<file path="src/rtl/acct_pkg.sv">
// acct_pkg: shared types and constants for the phone-card call sequencer.
// Holds the FSM state enum, dialled-category codes, per-minute rates,
// the low-balance warning thresholds (two minutes' worth of charge) and a
// saturating 2-digit BCD increment used by the minute display.
package acct_pkg;

  typedef enum logic [2:0] {
    ST_IDLE   = 3'd0,
    ST_READ   = 3'd1,
    ST_READY  = 3'd2,
    ST_CHARGE = 3'd3,
    ST_TALK   = 3'd4,
    ST_CUT    = 3'd5,
    ST_WRITE  = 3'd6,
    ST_DONE   = 3'd7
  } state_t;

  localparam logic [1:0] CAT_NONE    = 2'b00;
  localparam logic [1:0] CAT_LOCAL   = 2'b01;
  localparam logic [1:0] CAT_LONG    = 2'b10;
  localparam logic [1:0] CAT_INVALID = 2'b11;

  // BCD, units of 0.1 yuan
  localparam logic [11:0] RATE_LOCAL = 12'h003;
  localparam logic [11:0] RATE_LONG  = 12'h010;
  localparam logic [11:0] WARN_LOCAL = 12'h006;
  localparam logic [11:0] WARN_LONG  = 12'h020;

  // Two-digit BCD increment that sticks at 99.
  function automatic logic [7:0] bcd_inc_sat(input logic [7:0] v);
    logic [7:0] r;
    if (v == 8'h99)
      r = v;
    else if (v[3:0] == 4'h9)
      r = {v[7:4] + 4'h1, 4'h0};
    else
      r = {v[7:4], v[3:0] + 4'h1};
    return r;
  endfunction

endpackage

</file>
<file path="src/rtl/call_min_timer.sv">
// call_min_timer: billed-minute tick counter.
// Counts 0..TICKS-1 while enable is high and raises tc for the single cycle
// in which the count sits at TICKS-1. clear has priority and returns the
// count to 0.
// Ports: clk_1kHz, clrn (async active-low), clear, enable -> tc.
module call_min_timer #(
  parameter int unsigned TICKS = 60000
) (
  input  logic clk_1kHz,
  input  logic clrn,
  input  logic clear,
  input  logic enable,
  output logic tc
);

  localparam int W = (TICKS > 1) ? $clog2(TICKS) : 1;
  localparam logic [W-1:0] LAST = W'(TICKS - 1);

  logic [W-1:0] cnt;

  always_ff @(posedge clk_1kHz or negedge clrn) begin
    if (!clrn)
      cnt <= '0;
    else if (clear)
      cnt <= '0;
    else if (enable)
      cnt <= (cnt == LAST) ? '0 : cnt + 1'b1;
  end

  assign tc = enable && (cnt == LAST);

endmodule

</file>
<file path="src/rtl/call_seq.sv">
// call_seq: phone-card call sequencer.
// Reads the card, waits for a valid dialled category, charges one minute at
// connect and then one per TICKS_PER_MIN cycles of talk, warns when less
// than two minutes of balance remain, cuts the line when the balance cannot
// cover a minute, and writes the card back when the call ends.
// Ports: clk_1kHz, clrn (async active-low); card, on, category, bal,
// charge_ack in; charge_req/charge_amt deduction handshake, read/write/
// time_clr strobes, talk_min (BCD), warn, cut, speaker, state out.
//
// state     | meaning
// ST_IDLE   | no card
// ST_READ   | one-cycle card read, clears the call-time display
// ST_READY  | card read, waiting for a connected valid call
// ST_CHARGE | requesting one minute's deduction
// ST_TALK   | call in progress, timing the billed minute
// ST_CUT    | balance exhausted, line cut until hang-up/card removal
// ST_WRITE  | one-cycle card write-back
// ST_DONE   | waiting for card removal
module call_seq
  import acct_pkg::*;
#(
  parameter int unsigned TICKS_PER_MIN = 60000
) (
  input  logic        clk_1kHz,
  input  logic        clrn,
  input  logic        card,
  input  logic        on,
  input  logic [1:0]  category,
  input  logic [11:0] bal,
  input  logic        charge_ack,
  output logic        charge_req,
  output logic [11:0] charge_amt,
  output logic        read,
  output logic        write,
  output logic        time_clr,
  output logic [7:0]  talk_min,
  output logic        warn,
  output logic        cut,
  output logic        speaker,
  output logic [2:0]  state
);

  state_t      st, st_nxt;
  logic [11:0] rate;
  logic        is_long;
  logic [7:0]  min_cnt;
  logic [1:0]  tone_div;
  logic        tc;
  logic        drop;
  logic        short_bal;
  logic        ack_take;

  assign drop = !on || !card;
  // Valid BCD orders the same as plain binary, so an unsigned compare is the
  // numeric compare.
  assign short_bal = bal < rate;

  call_min_timer #(.TICKS(TICKS_PER_MIN)) u_min_timer (
    .clk_1kHz (clk_1kHz),
    .clrn     (clrn),
    .clear    (st != ST_TALK),
    .enable   (st == ST_TALK),
    .tc       (tc)
  );

  always_ff @(posedge clk_1kHz or negedge clrn) begin
    if (!clrn) begin
      st       <= ST_IDLE;
      rate     <= 12'h000;
      is_long  <= 1'b0;
      min_cnt  <= 8'h00;
      tone_div <= 2'd0;
    end else begin
      st       <= st_nxt;
      tone_div <= tone_div + 2'd1;
      if (st == ST_READY && st_nxt == ST_CHARGE) begin
        is_long <= (category == CAT_LONG);
        rate    <= (category == CAT_LONG) ? RATE_LONG : RATE_LOCAL;
      end
      if (st == ST_READ)
        min_cnt <= 8'h00;
      else if (ack_take)
        min_cnt <= bcd_inc_sat(min_cnt);
    end
  end

  always_comb begin
    st_nxt     = st;
    read       = 1'b0;
    write      = 1'b0;
    time_clr   = 1'b0;
    charge_req = 1'b0;
    cut        = 1'b0;
    ack_take   = 1'b0;
    case (st)
      ST_IDLE:   if (card) st_nxt = ST_READ;
      ST_READ: begin
        read     = 1'b1;
        time_clr = 1'b1;
        st_nxt   = ST_READY;
      end
      ST_READY: begin
        if (!card)
          st_nxt = ST_IDLE;
        else if (on && (category == CAT_LOCAL || category == CAT_LONG))
          st_nxt = ST_CHARGE;
      end
      ST_CHARGE: begin
        // Hang-up beats everything; the request vanishes in the same cycle so
        // an ack arriving with or after the drop is never honoured.
        if (drop)
          st_nxt = ST_WRITE;
        else if (short_bal)
          st_nxt = ST_CUT;
        else begin
          charge_req = 1'b1;
          if (charge_ack) begin
            ack_take = 1'b1;
            st_nxt   = ST_TALK;
          end
        end
      end
      ST_TALK: begin
        if (drop)
          st_nxt = ST_WRITE;
        else if (tc)
          st_nxt = ST_CHARGE;
      end
      ST_CUT: begin
        cut = 1'b1;
        if (drop) st_nxt = ST_WRITE;
      end
      ST_WRITE: begin
        write  = 1'b1;
        st_nxt = ST_DONE;
      end
      ST_DONE:   if (!card) st_nxt = ST_IDLE;
      default:   st_nxt = ST_IDLE;
    endcase
  end

  assign charge_amt = charge_req ? rate : 12'h000;
  assign talk_min   = min_cnt;
  assign warn       = (st == ST_TALK || st == ST_CHARGE) &&
                      (bal < (is_long ? WARN_LONG : WARN_LOCAL));
  // tone_div[1] toggles every two clocks: 250 Hz from the 1 kHz clock.
  assign speaker    = warn & tone_div[1];
  assign state      = st;

endmodule

</file>
<file path="config.mk">
export PLATFORM = ihp-sg13g2
export DESIGN_NAME = call_seq
export DESIGN_NICKNAME = d
export VERILOG_FILES = /design/src/rtl/acct_pkg.sv /design/src/rtl/call_min_timer.sv /design/src/rtl/call_seq.sv
export SDC_FILE = /design/constraint.sdc
export NUM_CORES = 1
export LEC_CHECK = 0
export BUFFER_PORTS_ARGS = -buffer_cell sg13g2_buf_2
export CAP_MARGIN = 5
export CORE_MARGIN = 20
export CORE_UTILIZATION = 60
export CTS_BUF_LIST = sg13g2_buf_2
export DETAILED_ROUTE_END_ITERATION = 8
export GPL_ROUTABILITY_DRIVEN = 0
export PLACE_DENSITY_LB_ADDON = 0.1
export SYNTH_ARGS = -nofsm -noshare
export SYNTH_HDL_FRONTEND = slang
export SYNTH_HIERARCHICAL = 1
export SYNTH_SLANG_ARGS = --single-unit
</file>
<file path="constraint.sdc">
create_clock -name clk_1kHz -period 2.6 [get_ports clk_1kHz]
set_input_delay 0.65 -clock clk_1kHz [delete_from_list [all_inputs] [get_ports clk_1kHz]]
set_output_delay 0.65 -clock clk_1kHz [all_outputs]
set_load 0.1 [all_outputs]
</file>
==> results of run 1 <==
[worst min-delay path by stage]
stage | from | to | slack, ps
final | tone_div[0] | tone_div[0] | 270
after floorplan | tone_div[0] | tone_div[0] | 240
after global placement | tone_div[0] | tone_div[0] | 250
after detailed placement | tone_div[1] | tone_div[1] | 260
after CTS | tone_div[1] | tone_div[1] | 280
after global routing | tone_div[0] | tone_div[0] | 290
[area by class of cell]
cell class                      count  area [um^2]
Clock buffer                       13          118
Multi-Input combinational cell    174         1760
Inverter                           20          109
Clock inverter                      1         5.44
Fill cell                         267         1440
Timing Repair Buffer               48          419
Tie cell                            9         65.3
Sequential cell                    31         1520
[power by group through the flow]
| stage | combinational, W | clock (W) | sequential, W |
|---|---|---|---|
| after floorplan | 0.000285 | 0 | 0.000876 |
| after global placement | 0.000512 | 0 | 0.000754 |
| after detailed placement | 0.000515 | 0 | 0.000756 |
| after CTS | 0.000516 | 0.000217 | 0.000746 |
| after global routing | 0.000550 | 0.000234 | 0.000750 |
| final | 0.000515 | 0.000210 | 0.000746 |
[state kept, by name (all words and copies together) (netlist names)]
name / count
state: 3
is_long: 1
tone_div: 2
talk_min: 8
rate: 1
u_min_timer/cnt: 16
[through the flow]
stage / hold slack (ps) / setup WS, ps
finish: 272 / 385
global route: 287 / 268
CTS: 276 / 386
detailed placement: 260 / 389
global placement: 249 / 380
floorplan: 236 / -300
[routing by layer]
layer	vias to the layer above	global-route usage, %	share of wire (%)
Metal1	931	-	-
Metal2	750	17.6	54
Metal3	14	11.0	45
Metal4	0	0	1.3
Metal5	-	0	0
[placed cells by master (no fill, tap or decap), types with 12 or more instances in the layout]
cell      count
a21oi_1      15
dfrbpq_1     28
buf_2        52
nand2_1      16
nor3_1       13
nand2b_1     12
nor2_1       26
inv_1        21
[cell families after synthesis]
group,Yosys count,synth area share (%)
AOI/OAI and AO/OA,38,11.4
xor gates and xnor gates,15,6.23
buffers and inverters,36,6.54
DFF,31,43.4
muxes,2,1.04
other,1,0.208
and+or+nand+nor,119,31.1
==> results_dict.tcl, run 1 <==
set metrics [dict create \
    p_switching_w 0.000549 \
    slew_headroom_pct 86.3 \
    synth_area_leaders "dfrbpq_1 (43%), nor2_1 (5.8%), a21oi_1 (3.9%)" \
    p_sw_share_pct 37.4 \
    metal4_wirelength_um 85 \
    synth_most_common_cell "dfrbpq_1" \
    synth_largest_area_cell "dfrbpq_1" \
    pwr-share-seq_pct 50.7 \
    grt_pass1_wl_mm 10.6 \
    tritoncts "built" \
    critPathTopFamily "simple AND/OR/NAND/NOR gates" \
    reg2reg_depth 11 \
    cts.path.max_buffers 2 \
    diodes 0 \
    dieArea_um2 13500 \
    critPathMaxStageDelay_ps 190 \
    cts_hold_buf 0 \
    netlist_instances 242 \
    p_leak_nw 106 \
    fin_crit_ps 2220 \
    cpMaxStageDelayCell "buf_2" \
    finalSetupViolations 0 \
    yosys.area.top_type_share_pct 43.4 \
    end_kind "output port" \
    core_um2 5450 \
    io_pins 49 \
    grt_pass1_vias 1826 \
    cp_max_fo 6 \
    htreeDepth 3 \
    synth_area_um2 3500 \
    utilization_pct 73.5 \
    track_usage_pct 6.95 \
    nets 312 \
    dpl_cell_area_um2 3880 \
    power_frac_comb_pct 35.0 \
    rows 19 \
    path_cells "buf_2 -> nor4_2 -> nand3_1 -> a21oi_2 -> nor2_2 -> and2_1 -> buf_2" \
    die-width_um 116 \
    drive_above_1_share_pct 22.0 \
    reg2reg_slack_ps 840 \
    worst-path-buf-inv 2 \
    cts_resized 0 \
    syn_avg_cell_area_um2 14.4 \
    cts_root_buffer "buf_2" \
    drt-pass1-iter-count 4 \
    crit_arrival_ps 1570 \
    min-delay-path-class "register to register" \
    drc_errors 0 \
    r2r_end "state[1]" \
    synth_warnings 4 \
    initial_utilization_pct 64.2 \
    design_area_um2 4000 \
    yosys_register_bits 31 \
    taps 0 \
    regToRegStartpoint "state[2]" \
    ant_nets 0 \
    drt_iter0_markers 98 \
    path_common_cell "buf_2" \
    vias 1695 \
    max-vdd-ir-drop_mv 3.87 \
    hold_path_depth 1 \
    cell_internal_pwr_w 0.000921 \
    wl_metal3_mm 2.92 \
    io_buffers 39 \
    cts.clk_slew.worst_paths_ps 50 \
    drv_slew 0 \
    grt-ovfl-total 0 \
    antenna_found_initial 0 \
    finalHoldViolCount 0 \
    tns_ps 0 \
    placedCellCount 282 \
    metal2_length_mm 3.49 \
    area_growth_syn_to_layout_pct 14.5 \
    wire_per_inst_um 21.9 \
    yosysUniqueCellTypes 31 \
    synth_commonest_cells "dfrbpq_1 (31), nor2_1 (28), inv_1 (20), nand2_1 (16), a21oi_1 (15)" \
    p_total_w 0.00147 \
    yosysSeqAreaShare_pct 43.4 \
    max_freq_ghz 0.451 \
    critPathLaunchType "primary input" \
    synthFlopType "dfrbpq_1" \
    dp_hpwl_mm 5.15 \
    layoutNonFillerInstCount 296 \
    cp-endpoint "charge_amt[0]" \
    cts_buffers 9 \
    clkPwrFrac_pct 14.3 \
    critical_path_cell_count 7 \
    powerDensity_nw_per_um2 367 \
    grt_max_degree 9 \
    required_ps 1950 \
    max-cap-violations 0 \
    worst_pin_slew_ps 343 \
    clkLatencyLatePin_ps 240 \
    die_h_um 116 \
    routed_via_density 5.73 \
    crit_path_start "bal[5]" \
    criticalPathCategory "primary input to output port" \
    fin_worst_skew_ps 11.8 \
    drv_fanout 0 \
    clock_sinks 31 \
    post-route-period-util_pct 85.2 \
    cts_setup_buffers 0 \
    rsz0062_at_grt "no" \
    wl_mm 6.49 \
    outcome "complete, no violations" \
]
Note: power is estimated with default switching activity, not from simulation.
==> run 2: changes to the inputs <==
Settings changed: CORE_ASPECT_RATIO set to 1.25.
==> results_dict.tcl, run 2 (synthesis results as in run 1) <==
set metrics [dict create \
    drc_errors 0 \
    wl_mm 6.52 \
    layoutNonFillerInstCount 298 \
    multi_input_area_um2 1760 \
    criticalPathCategory "primary input to output port" \
    die-width_um 108 \
    wire_per_inst_um 21.9 \
    worst_slack_ps 396 \
    reg2reg_depth 11 \
    critical_path_cell_count 7 \
    dieArea_um2 13600 \
    largest_register_ffs 16 \
    nets 312 \
    hold_path_depth 1 \
    drt_iter0_markers 97 \
    p_leak_nw 101 \
    tritoncts "built" \
    diodes 0 \
    cpMaxStageDelayCell "buf_2" \
    cts_buffers 9 \
    area_growth_syn_to_layout_pct 15.0 \
    cts_resized 0 \
    place_ws_ps 398 \
    drv_slew 0 \
    cts_root_buffer "buf_2" \
    track_usage_pct 6.80 \
    critPathLaunchType "primary input" \
    utilization_pct 74.8 \
    cp_max_fo 6 \
    path_common_cell "buf_2" \
    crit_arrival_ps 1550 \
    rsz0062_at_grt "no" \
    largest_register "u_min_timer/cnt" \
    io_pins 49 \
    critPathMaxStageDelay_ps 190 \
    cts.path.max_buffers 2 \
    grt-ovfl-total 0 \
    worst_pin_slew_ps 364 \
    antenna_found_initial 0 \
    fin_crit_ps 2200 \
    layout_common_cells "buf_2 (54), dfrbpq_1 (28), nor2_1 (26)" \
    grt_pass1_vias 1641 \
    path_cells "buf_2 -> nor4_2 -> nand3_1 -> a21oi_2 -> nor2_2 -> and2_1 -> buf_2" \
    rows 21 \
    fin_worst_skew_ps 13.1 \
    finalSetupViolations 0 \
    die_h_um 125 \
    ant_nets 0 \
    htreeDepth 3 \
    worst-path-buf-inv 2 \
    finalHoldViolCount 0 \
    layout_commonest_cell "buf_2" \
    core_um2 5370 \
    cts.clk_slew.worst_paths_ps 50 \
    taps 0 \
    max-vdd-ir-drop_mv 4.26 \
    slew_headroom_pct 85.5 \
    initial_utilization_pct 65.1 \
    drive_above_1_share_pct 22.5 \
    io_buffers 39 \
    clkLatencyLatePin_ps 250 \
    drv_fanout 0 \
    max_freq_ghz 0.454 \
    dpl_cell_area_um2 3880 \
    outcome "complete, no violations" \
    drt-pass1-iter-count 4 \
    grt_max_degree 9 \
    end_kind "output port" \
    placedCellCount 282 \
    regArea_um2 1520 \
    min-delay-path-class "register to register" \
    clock_sinks 31 \
    cts_hold_buf 0 \
    critPathTopFamily "simple AND/OR/NAND/NOR gates" \
    vias 1738 \
    powerDensity_nw_per_um2 371 \
    max-cap-violations 0 \
    grt_pass1_wl_mm 10.1 \
    post-route-period-util_pct 84.8 \
    routed_via_density 5.83 \
    dp_hpwl_mm 5.12 \
    required_ps 1950 \
    cts_setup_buffers 0 \
    design_area_um2 4020 \
    fillerInstances 262 \
]
run 2: cell types whose count changed in the layout (fill, tap and decap cells not counted), sizes merged:
cell	previous run	this run
buf	61	63
run 2: path summary, 6_finish.rpt:
check / from / endpoint / slack, ps
setup reg to reg: state[2] / state[1] / 840
min in group asynchronous: clrn / talk_min[2] / 600
setup / recovery: bal[5] / charge_amt[0] / 400
hold reg to reg: tone_div[0] / tone_div[0] / 260
max in group asynchronous: clrn / u_min_timer/cnt[14] / 1500
hold / removal: tone_div[0] / tone_div[0] / 260
run 2: layout make-up:
class / count / area share [%]
clock buffers: 15 / 3.38
clock inverters: 1 / 0.135
inverters: 20 / 2.71
multi-input cells: 174 / 43.8
flip-flops and latches: 31 / 37.9
tie cells: 9 / 1.62
repair buffers: 48 / 10.4
run 2: routing by layer:
metal | track usage (%) | wire length (um)
Metal5 | 0 | 3
Metal4 | 0 | 129
Metal3 | 9.99 | 2710
Metal2 | 18.4 | 3680
run 2: stage by stage:
stage          setup TNS (ps)  total power [W]  hold WS (ps)
2_1_floorplan            -565          0.00116           236
3_3_place_gp                0          0.00127           246
3_5_place_dp                0          0.00127           253
4_1_cts                     0          0.00150           269
5_1_grt                     0          0.00155           284
6_report                    0          0.00149           265
run 2: power by group:
group	switching [W]	internal, W
logic	0.000397	0.000118
registers	0.0000434	0.000704
clock network	0.000115	0.000113
total	0.000556	0.000936
==> run 3: changes to the inputs <==
Settings changed: CORE_UTILIZATION 60 to 56.
Clock period 2.6 ns to 2.1 ns, I/O delays scaled along.
==> results_dict.tcl, run 3 (synthesis results as in run 1) <==
set metrics [dict create \
    max-cap-violations 0 \
    criticalPathCategory "primary input to output port" \
    required_ps 1570 \
    die-width_um 111 \
    initial_utilization_pct 60.0 \
    wl_mm 6.81 \
    cts_buffers 9 \
    cts.clk_slew.worst_paths_ps 60 \
    placedCellCount 284 \
    io_buffers 39 \
    finalHoldViolCount 0 \
    post-route-period-util_pct 92.7 \
    power_frac_comb_pct 35.2 \
    pwr-share-seq_pct 49.5 \
    crit_arrival_ps 1420 \
    slew_headroom_pct 85.8 \
    layout_commonest_cell "buf_2" \
    dieArea_um2 14200 \
    finalSetupViolations 0 \
    fin_crit_ps 1950 \
    grt_pass1_vias 1703 \
    end_kind "output port" \
    min-delay-path-class "register to register" \
    layout_common_cells "buf_2 (54), dfrbpq_1 (28), nor2_1 (26)" \
    grt_pass1_wl_mm 10.5 \
    track_usage_pct 6.84 \
    dp_hpwl_mm 5.36 \
    critPathLaunchType "primary input" \
    drv_slew 0 \
    htreeDepth 3 \
    grt_max_degree 9 \
    cp_max_fo 3 \
    layoutNonFillerInstCount 300 \
    largest_register "u_min_timer/cnt" \
    nets 314 \
    clkPwrFrac_pct 15.4 \
    cts.path.max_buffers 2 \
    ant_nets 0 \
    outcome "complete, no violations" \
    design_area_um2 4040 \
    dpl_cell_area_um2 3890 \
    rsz0062_at_grt "no" \
    clkLatencyLatePin_ps 240 \
    reg2reg_slack_ps 460 \
    p_switching_w 0.000698 \
    drt_iter0_markers 55 \
    tritoncts "built" \
    die_h_um 128 \
    clock_sinks 31 \
    routed_via_density 5.77 \
    cts_root_buffer "buf_2" \
    drc_errors 0 \
    cell_internal_pwr_w 0.00117 \
    largest_register_ffs 16 \
    grt-ovfl-total 0 \
    antenna_found_initial 0 \
    p_leak_nw 127 \
    powerDensity_nw_per_um2 461 \
    worst_pin_slew_ps 355 \
    drive_above_1_share_pct 23.3 \
    cts_hold_buf 0 \
    diodes 0 \
    drt-pass1-iter-count 4 \
    drv_fanout 0 \
    io_pins 49 \
    fin_worst_skew_ps 16.6 \
    vias 1730 \
    max-vdd-ir-drop_mv 3.65 \
    wire_per_inst_um 22.7 \
    fillerInstances 304 \
    rows 22 \
    max_freq_ghz 0.513 \
    p_sw_share_pct 37.5 \
    area_growth_syn_to_layout_pct 15.5 \
    taps 0 \
    core_um2 5830 \
]
-- run 3: layer usage --
metal | track usage, % | part of all wire [%] | wire length [um] | vias to the layer above
Metal5 | 0 | 0 | 0 | -
Metal4 | 0 | 1.7 | 113 | 0
Metal3 | 9.04 | 39 | 2630 | 26
Metal2 | 20.0 | 60 | 4070 | 767
Metal1 | - | - | - | 937
-- run 3: path summary, 6_finish.rpt --
kind,from,to,cells after the start
min in group asynchronous,clrn,talk_min[2],1
worst max register to register,state[2],u_min_timer/cnt[15],10
worst min-delay path,tone_div[0],tone_div[0],1
worst min register to register,tone_div[0],tone_div[0],1
max in group asynchronous,clrn,state[0],2
worst max-delay path,bal[5],speaker,6
-- run 3: final cells by class --
type / count / area (um^2) / area share, %
multi-input combinational: 174 / 1760 / 43.6
clock inverter: 1 / 5.44 / 0.135
timing repair buffer: 50 / 434 / 10.7
clock buffer: 15 / 136 / 3.37
inverter: 20 / 114 / 2.83
sequential: 31 / 1520 / 37.7
tie: 9 / 65.3 / 1.62
-- run 3: power by group through the flow --
stage	Combinational [W]	Clock [W]	Sequential [W]
final	0.000655	0.000287	0.000922
after global routing	0.000695	0.000311	0.000926
after CTS	0.000653	0.000287	0.000922
after detailed placement	0.000651	0	0.000936
after global placement	0.000647	0	0.000933
after floorplan	0.000358	0	0.00109
-- run 3: through the flow --
stage | total power, W | worst slack [ps] | hold slack (ps) | util [%] | setup TNS [ps]
global route | 0.00193 | 56.3 | 290 | 69.3 | 0
detailed placement | 0.00159 | 161 | 254 | 66.8 | 0
CTS | 0.00186 | 76.7 | 270 | 69.2 | 0
finish | 0.00186 | 152 | 269 | 69.3 | 0
floorplan | 0.00145 | -585 | 236 | - | -1060
global placement | 0.00158 | 187 | 247 | 66.8 | 0
-- run 3: worst max-delay path, stage by stage --
cell and delay, ps:
buf_2 60, nor4_1 150, nand3_1 170, a221oi_1 150, and2_2 140, buf_2 210
-- run 3: repair_timing --
action	in CTS	in global routing
gates resized for setup	0	1
setup endpoints to repair	0	1
setup buffers	0	0
